==> src/rtl/alu_op_sequencer.sv <==
// rtl/alu_op_sequencer.sv - execute-stage sequencer wrapping a 64-bit combinational ALU
// Optional feature macro: ALU_SEQ_BACK2BACK_EN (accept a new op in the same cycle a result retires)
module alu_op_sequencer #(
  parameter int XLEN  = 64,
  parameter int TAG_W = 5
) (
  input  logic             clk,
  input  logic             rst_n,
  input  logic             in_valid,
  output logic             in_ready,
  input  logic [2:0]       in_funct3,
  input  logic             in_f7b5,
  input  logic             in_is_imm,
  input  logic             in_is_branch,
  input  logic [XLEN-1:0]  in_rs1,
  input  logic [XLEN-1:0]  in_op2,
  input  logic [TAG_W-1:0] in_tag,
  output logic [XLEN-1:0]  alu_a,
  output logic [XLEN-1:0]  alu_b,
  output logic [2:0]       alu_sel,
  output logic             alu_sub,
  input  logic [XLEN-1:0]  alu_out,
  input  logic             alu_carry,
  input  logic             alu_zero,
  output logic             out_valid,
  input  logic             out_ready,
  output logic [XLEN-1:0]  out_result,
  output logic             out_taken,
  output logic             out_illegal,
  output logic [TAG_W-1:0] out_tag
);

  localparam int SH_W = $clog2(XLEN);

  localparam logic [1:0] IDLE = 2'd0;
  localparam logic [1:0] EXEC = 2'd1;
  localparam logic [1:0] HOLD = 2'd2;

  logic [1:0]       state;
  logic [2:0]       f3_q;
  logic             br_q;
  logic [TAG_W-1:0] tag_q;

  logic             accept;
  logic             retire;
  logic [2:0]       dec_sel;
  logic             dec_sub;
  logic             lt_s;
  logic             lt_u;
  logic [XLEN-1:0]  res_n;
  logic             taken_n;
  logic             illegal_n;

  assign out_valid = (state == HOLD);
  assign retire    = out_valid & out_ready;

`ifdef ALU_SEQ_BACK2BACK_EN
  assign in_ready = rst_n & ((state == IDLE) | ((state == HOLD) & out_ready));
`else
  assign in_ready = rst_n & (state == IDLE);
`endif

  assign accept = in_valid & in_ready;

  always_comb begin
    dec_sel = 3'b000;
    dec_sub = 1'b0;
    if (in_is_branch) begin
      dec_sub = 1'b1;
    end else begin
      case (in_funct3)
        3'b000: dec_sub = in_f7b5 & ~in_is_imm;
        3'b001: dec_sel = 3'b110;
        3'b010: dec_sub = 1'b1;
        3'b011: dec_sub = 1'b1;
        3'b100: dec_sel = 3'b100;
        3'b101: dec_sel = in_f7b5 ? 3'b101 : 3'b111;
        3'b110: dec_sel = 3'b011;
        default: dec_sel = 3'b010;
      endcase
    end
  end

  // Signed compare: differing signs decide directly, otherwise the difference sign is exact.
  assign lt_s = (alu_a[XLEN-1] ^ alu_b[XLEN-1]) ? alu_a[XLEN-1] : alu_out[XLEN-1];
  assign lt_u = ~alu_carry;

  always_comb begin
    res_n     = alu_out;
    taken_n   = 1'b0;
    illegal_n = 1'b0;
    if (br_q) begin
      case (f3_q)
        3'b000: taken_n = alu_zero;
        3'b001: taken_n = ~alu_zero;
        3'b100: taken_n = lt_s;
        3'b101: taken_n = ~lt_s;
        3'b110: taken_n = lt_u;
        3'b111: taken_n = ~lt_u;
        default: illegal_n = 1'b1;
      endcase
    end else begin
      case (f3_q)
        3'b010: res_n = {{(XLEN-1){1'b0}}, lt_s};
        3'b011: res_n = {{(XLEN-1){1'b0}}, lt_u};
        3'b101: begin
          // The ALU shifter only zero-fills; arithmetic shifts get their sign bits here.
          if (alu_sel == 3'b101 && alu_a[XLEN-1])
            res_n = alu_out | ~({XLEN{1'b1}} >> alu_b[SH_W-1:0]);
        end
        default: res_n = alu_out;
      endcase
    end
  end

  always_ff @(posedge clk or negedge rst_n) begin
    if (!rst_n) begin
      state       <= IDLE;
      alu_a       <= '0;
      alu_b       <= '0;
      alu_sel     <= 3'b000;
      alu_sub     <= 1'b0;
      f3_q        <= 3'b000;
      br_q        <= 1'b0;
      tag_q       <= '0;
      out_result  <= '0;
      out_taken   <= 1'b0;
      out_illegal <= 1'b0;
      out_tag     <= '0;
    end else begin
      case (state)
        IDLE:    if (accept) state <= EXEC;
        EXEC:    state <= HOLD;
        HOLD:    if (retire) state <= accept ? EXEC : IDLE;
        default: state <= IDLE;
      endcase

      if (accept) begin
        alu_a   <= in_rs1;
        alu_b   <= in_op2;
        alu_sel <= dec_sel;
        alu_sub <= dec_sub;
        f3_q    <= in_funct3;
        br_q    <= in_is_branch;
        tag_q   <= in_tag;
      end

      if (state == EXEC) begin
        out_result  <= res_n;
        out_taken   <= taken_n;
        out_illegal <= illegal_n;
        out_tag     <= tag_q;
      end
    end
  end

endmodule

==> config.mk <==
export PLATFORM = asap7
export DESIGN_NAME = alu_op_sequencer
export DESIGN_NICKNAME = d
export VERILOG_FILES = /design/src/rtl/alu_op_sequencer.sv
export SDC_FILE = /design/constraint.sdc
export NUM_CORES = 1
export LEC_CHECK = 0
export BUFFER_PORTS_ARGS = -buffer_cell BUFx2_ASAP7_75t_R
export CAP_MARGIN = 0
export CELL_PAD_IN_SITES_DETAIL_PLACEMENT = 1
export CELL_PAD_IN_SITES_GLOBAL_PLACEMENT = 2
export CORE_MARGIN = 1.5
export CORE_UTILIZATION = 35
export CORNER = TC
export CTS_CLUSTER_SIZE = 20
export DETAILED_ROUTE_END_ITERATION = 7
export GPL_TIMING_DRIVEN = 1
export PLACE_DENSITY_LB_ADDON = 0.15
export SLEW_MARGIN = 10
export SYNTH_ARGS = -nofsm -noshare
export SYNTH_HDL_FRONTEND = slang
export SYNTH_SLANG_ARGS = --single-unit
==> constraint.sdc <==
# times in ps, capacitances in fF
create_clock -name clk -period 745 [get_ports clk]
set_clock_uncertainty 10 [all_clocks]
set_input_delay 149 -clock clk [delete_from_list [all_inputs] [get_ports clk]]
set_output_delay 149 -clock clk [all_outputs]
set_load 5 [all_outputs]
==> summary.md, run 1 <==
| Metric | Value |
|---|---|
| Pwr/cell area | between 7000 and 8000 nW/um2 |
| VDD IR max | between 0.002 and 0.0025 V |
| Core area | between 400 and 500 um2 |
| Final wirelength | ~4.8 mm |
| Final Cycle Share | between 60 and 70% |
| Setup violation total in the final timing report | 0 |
| FMAX | a little under 2000 MHz |
| # DRC | 0 |
| Via/cell ratio | roughly 6.6 |
| RSZ-0062 raised after global routing | false |
| Hold/Removal Path Class | input pin to async pin |
| Port bufs | 413 |
| Critical path type | flop to primary output |
| Most common cell after layout, fill and taps aside | BUFx2 |
| Post-DR wirelength/cell | between 2 and 3 um |
| Die area | between 500 and 600 um2 |
| N_diodes | 0 |
| P_leak | 128 nW |
| Crit path capture type | primary output |
| Root Buffer | BUFx4 |
| RD Place Congestion | between 0.5 and 0.6 |
| Tot Pwr | ~1.4 mW |
| Tightest Pin Transition | 247 ps |
| Max Fanout on Critical Path | 21 |
| Worst r2r src | state[0]$_DFFE_PN0P_ |
| DR pass1 iterations | 5 |
| Crit path time final | 509 ps |
| Max cap viols | 0 |
| Seq cells post-synth | 214 |
| Later-pin clock latency in the skew report | 103 ps |
| Capturing point of the worst reg2reg path | out_result[27]$_DFFE_PN0P_ |
| ANT nets after route | 0 |
| Clk sink count | between 200 and 250 |
| Drt initial violations | 244 |
| Share of cells above drive strength 1 | 37.0% |
| Largest net degree at the start of global routing | 137 |
| Placed wire-length estimate | approximately 3.6 mm |
| Run status | finished clean |
| Startpoint class of the critical path | flop |
| Via count | approximately 12000 |
| Total CTS buffers | 28 |
| CTS tree | done |
| CTS Hold Bufs | 0 |
| Final net count | around 1800 |
| Postcts setup bufs | 0 |
| Die height | approximately 24 um |
| Multi-input gate area | roughly 52 um2 |
| Syn avg cell area | around 0.14 um2 |
| Flip-flop and latch area | 81.1 um2 |
| R2R cell count | 6 |
| Clock slew at reported path FFs | 15 ps |
| Fillcell total | 2894 |
| Post-synth top flop | DFFASRHQNx1 |
| Initial Utilization | a little over a third |
| Worst hold slack | between 30 and 40 ps |
| Synth Warn # | 1 |
| Sequential share of the synthesized area | between 50% and 60% |
| Setup_tns | 0 ps |
| GRT Total Usage | between 10% and 20% |
| First-pass GRT wire length | between 7 and 8 mm |
| Die Width | about 24 um |
| Critical path data required time | 586 ps |
| Top Ports | 414 |
| Post-synth ARST share | 100% |
| Worst Path Arrival | 350 ps |
| Synthesized instance count | between 1000 and 1500 |
| CTS max path bufs | 3 |
| Unique masters post-synth | 39 |
| R2R setup slack | 269 ps |
| Slew Limit Headroom | ~23% |
| CTS H-tree depth | 1 |
| Mapped cell area | ~150 um2 |
| Hold Fails Final Rpt | 0 |
| Row count | 76 |
| Commonest non-fill, non-tap cells in the layout | BUFx2 (424), INVx1 (222), DFFASRHQNx1 (214), TIEHIx1 (214), AO21x1 (155) |
| Post-CTS sizing | 0 |
| Vias in the first global route | roughly 11000 |
| Synth-to-Final Area Change | 30.5% |
| Pins Over Slew Limit | 0 |
| Grt total ovfl | 0 |
## power by group
part	total, mW	switching, mW	internal [mW]	leakage [nW]
clock network	0.309	0.126	0.183	9.81
registers	0.473	0.0443	0.428	36.3
logic	0.598	0.369	0.228	81.6
total	1.38	0.539	0.840	128
## worst max-delay path by stage
| stage | from | end | slack (ps) | depth (start not counted) |
|---|---|---|---|---|
| 6_report | alu_b[4]$_DFFE_PN0P_ | alu_b[4] | 236 | 2 |
| 4_1_cts | alu_b[4]$_DFFE_PN0P_ | alu_b[4] | 230 | 2 |
| 5_1_grt | alu_b[4]$_DFFE_PN0P_ | alu_b[4] | 217 | 2 |
| 3_5_place_dp | rst_n | alu_b[39]$_DFFE_PN0P_ | 232 | 6 |
| 3_3_place_gp | rst_n | alu_b[24]$_DFFE_PN0P_ | 234 | 6 |
| 2_1_floorplan | rst_n | in_ready | 353 | 3 |
## cells by family (layout without fill, tap and decap cells)
group	Yosys count	in the layout	synth area share (%)
buffers and inverters	301	697	11.0
AO/OA/AOI/OAI	304	304	21.0
XOR/XNOR	3	3	0.321
AND/OR/NAND/NOR	220	220	13.5
other	1	214	0.0291
flip-flops	214	214	54.1
## flip-flops by register name, indices dropped and copies added, names as in the netlist
name	cells
state	2
out_tag	5
tag_q	5
br_q	1
out_result	64
alu_a	64
alu_sub	1
alu_sel	3
f3_q	3
out_illegal	1
alu_b	64
out_taken	1
## Yosys cell counts, types with 2 or more instances
| master | count | share of area, % |
|---|---|---|
| NOR2x1 | 12 | 0.70 |
| AND2x2 | 9 | 0.52 |
| AO222x2 | 11 | 1.3 |
| AND5x2 | 3 | 0.58 |
| AO22x1 | 21 | 1.8 |
| NOR2x2 | 2 | 0.19 |
| BUFx6f | 8 | 0.78 |
| AO21x1 | 155 | 9.0 |
| AND4x1 | 3 | 0.20 |
| XNOR2x2 | 2 | 0.21 |
| BUFx3 | 12 | 0.70 |
| INVx1 | 222 | 6.5 |
| OR3x1 | 11 | 0.64 |
| AOI21x1 | 7 | 0.54 |
| OR2x2 | 5 | 0.29 |
| AO221x2 | 5 | 0.53 |
| NAND2x1 | 27 | 1.6 |
| AND2x4 | 2 | 0.19 |
| OAI21x1 | 7 | 0.54 |
| OA211x2 | 12 | 0.93 |
| INVx2 | 5 | 0.19 |
| DFFASRHQNx1 | 214 | 54 |
| BUFx2 | 48 | 2.3 |
| AND3x1 | 141 | 8.2 |
| BUFx4f | 5 | 0.39 |
| AO21x2 | 42 | 2.9 |
| OA21x2 | 30 | 2.0 |
| AO22x2 | 9 | 0.87 |
| AO221x1 | 3 | 0.29 |
## routing by layer
| metal | global-route usage (%) | routed length [um] | share of wire, % |
|---|---|---|---|
| M7 | 0.120 | 6 | 0.12 |
| M6 | 0 | 0 | 0 |
| M5 | 4.67 | 410 | 8.5 |
| M4 | 6.68 | 679 | 14 |
| M3 | 18.4 | 2080 | 43 |
| M2 | 20.1 | 1660 | 34 |
## critical path, cell delays in order, from the launching register on
cell and delay (ps):
DFFASRHQNx1 145, INVx1 56, BUFx2 45
## through the flow
step / utilization [%] / instances / setup slack, ps / instance area [um2]
finish: 46.2 / 1804 / 236 / 196
floorplan: - / 1256 / 353 / 159
detailed placement: 44.4 / 1754 / 232 / 188
global placement: 44.4 / 1754 / 234 / 188
CTS: 46.2 / 1804 / 230 / 196
global route: 46.2 / 1804 / 217 / 196
## area by class of cell
type / count / area share [%]
clock buffer: 49 / 3.74
clock inverter: 1 / 0.164
inverter: 227 / 5.11
multi-input combinational: 527 / 26.7
sequential: 214 / 41.4
tap: 152 / 2.26
tie: 214 / 4.78
timing repair buffer: 420 / 15.8
No activity file was read; power rests on OpenSTA's default activity.
==> inputs of run 2 (changes only) <==
- CORE_UTILIZATION: 35 -> 33
- clock period: 745 -> 480 ps (I/O delays scaled with it)
==> run 2 against run 1 <==
Compared with the run above: via count is 0.43% higher; die area is 5.3% higher; first-iteration DRC count is 1.2% lower; critical endpoint is now in_ready; core utilization is 2.7 points lower; largest power group unchanged; wire length is 1.4% higher; power is 51% higher; clock power is 37% higher; non-clock buffer count is 7 higher; global-route usage is 0.42 points lower; setup slack worse by 150 ps; register-to-register slack worse by 170 ps; cell count is 0.83% lower.
==> summary.md, run 2 (synthesis gave the netlist of run 1 again) <==
| Metric | Value |
|---|---|
| Final wirelength | 4.91 mm |
| Die Width | between 20 and 25 um |
| RSZ-0062 raised after global routing | false |
| Core area | 448 um2 |
| Share of cells above drive strength 1 | between 30% and 40% |
| Postcts setup bufs | 0 |
| Non-filler cells, final | between 1500 and 2000 |
| ANT nets after route | 0 |
| CTS H-tree depth | 1 |
| Clock slew at reported path FFs | roughly 17 ps |
| Root Buffer | BUFx8 |
| Top Ports | just over 400 |
| Final net count | 1835 |
| Cell family with most CP delay | flip-flops |
| Gr busiest metal | M2 |
| Drt initial violations | about 240 |
| Commonest non-fill, non-tap cells in the layout | BUFx2 (416), INVx1 (222), DFFASRHQNx1 (214), TIEHIx1 (214), AO21x1 (155) |
| Grt total ovfl | 0 |
| Most common cell after layout, fill and taps aside | BUFx2 |
| Critical path type | flop to primary output |
| Slew Limit Headroom | 30.2% |
| Die height | between 20 and 25 um |
| Worst Path Arrival | between 200 and 300 ps |
| P_leak | 127 nW |
| Final Cycle Share | around four fifths |
| N_diodes | 0 |
| GRT Total Usage | between 9 and 10% |
| Max incr delay on CP | just over 90 ps |
| Row count | 78 |
| Critical path data required time | 374 ps |
| DR pass1 iterations | 3 |
| Initial Utilization | 33.5% |
| RD Place Congestion | between 0.5 and 0.6 |
| Max Fanout on Critical Path | 10 |
| Setup_tns | 0 ps |
| Total CTS buffers | 15 |
| # DRC | 0 |
| Via count | approximately 12000 |
| Port bufs | roughly 410 |
| Die area | a little under 600 um2 |
| CTS tree | done |
| Vias in the first global route | around 11000 |
| Placed wire-length estimate | ~3.7 mm |
| Tightest Pin Transition | 223 ps |
| First-pass GRT wire length | just over 7 mm |
| Synth-to-Final Area Change | 29.8% |
| Routing usage on M4 | about 5.9% |
| Clk sink count | approximately 210 |
| Biggest regs | alu_a x64, alu_b x64, out_result x64 |
| VDD IR max | 0.00441 V |
| Buf+Inv Stages, Crit Path | 1 |
| Crit path capture type | primary output |
| Largest net degree at the start of global routing | just over 80 |
| Max cap viols | 0 |
| Via/cell ratio | slightly below 7 |
| Post-DR wirelength/cell | approximately 2.7 um |
| FMAX | ~2600 MHz |
| Pins Over Slew Limit | 0 |
| Later-pin clock latency in the skew report | about 86 ps |
| Crit path time final | 392 ps |
| Tot Pwr | 2.09 mW |
| Run status | finished clean |
| Hold Fails Final Rpt | 0 |
| CTS max path bufs | 3 |
| Startpoint class of the critical path | flop |
| Pwr/cell area | around 11000 nW/um2 |
| CP max-delay cell | DFFASRHQNx1 |
| M2 Usage GRT | approximately 19% |
| Setup violation total in the final timing report | 0 |
| Placed cell count | ~1800 |
| Hold/Removal Path Class | input pin to async pin |
| Post-CTS sizing | 0 |
| Global routing usage on M3 | between 10% and 20% |
| Critical-path cell list | AND3x1, BUFx2 |
-- run 2: metrics by stage --
stage	instance area [um2]	hold WS (ps)	worst slack, ps	utilization [%]
after floorplan	159	46.0	194	-
after global placement	189	50.7	100	42.2
after detailed placement	189	49.4	94.0	42.2
after CTS	195	13.3	83.9	43.5
after global routing	195	9.22	74.6	43.5
final	195	13.2	88.4	43.5
-- run 2: path summary, 6_finish.rpt --
check                      slack [ps]                          to  cells past startpoint                 start
setup reg to reg                  100  out_result[36]$_DFFE_PN0P_                      5  state[0]$_DFFE_PN0P_
setup / recovery                   88                    in_ready                      2  state[0]$_DFFE_PN0P_
min in group clk                   21        tag_q[2]$_DFFE_PN0P_                      2             in_tag[2]
hold / removal                     13       alu_b[23]$_DFFE_PN0P_                      2                 rst_n
max in group asynchronous         285   out_result[5]$_DFFE_PN0P_                      3                 rst_n
hold reg to reg                    48         alu_sub$_DFFE_PN0P_                      1   alu_sub$_DFFE_PN0P_
-- run 2: power breakdown --
part | internal, mW | switching [mW]
logic | 0.355 | 0.582
clock network | 0.226 | 0.199
registers | 0.665 | 0.0622
-- run 2: what timing repair did --
item,in CTS,in global routing
hold endpoints to repair,8,0
hold buffers,1,0
setup endpoints to repair,0,0
-- run 2: worst register-to-register path, stage delays in order (launching register included) --
cell and delay [ps]:
DFFASRHQNx1 94, INVx1 30, AND2x2 77, AND5x2 85
AND2x2 37, AO221x2 24
-- run 2: layer usage --
| metal | vias up | share of wire, % | routed length, um |
|---|---|---|---|
| M1 | 4357 | - | - |
| M2 | 6626 | 35 | 1700 |
| M3 | 760 | 44 | 2150 |
| M4 | 282 | 13 | 645 |
| M5 | 4 | 8.3 | 410 |
| M6 | 0 | 0 | 0 |
| M7 | - | 0 | 0 |
-- run 2: cell type report --
cell class                 count  area (um2)
tie                          214        9.36
fill                        3007         253
inverter                     227        10.0
sequential                   214        81.1
timing repair buffer         427        31.7
clock inverter                 2       0.496
multi-input combinational    527        52.3
tap                          156        4.55
clock buffer                  22        5.19
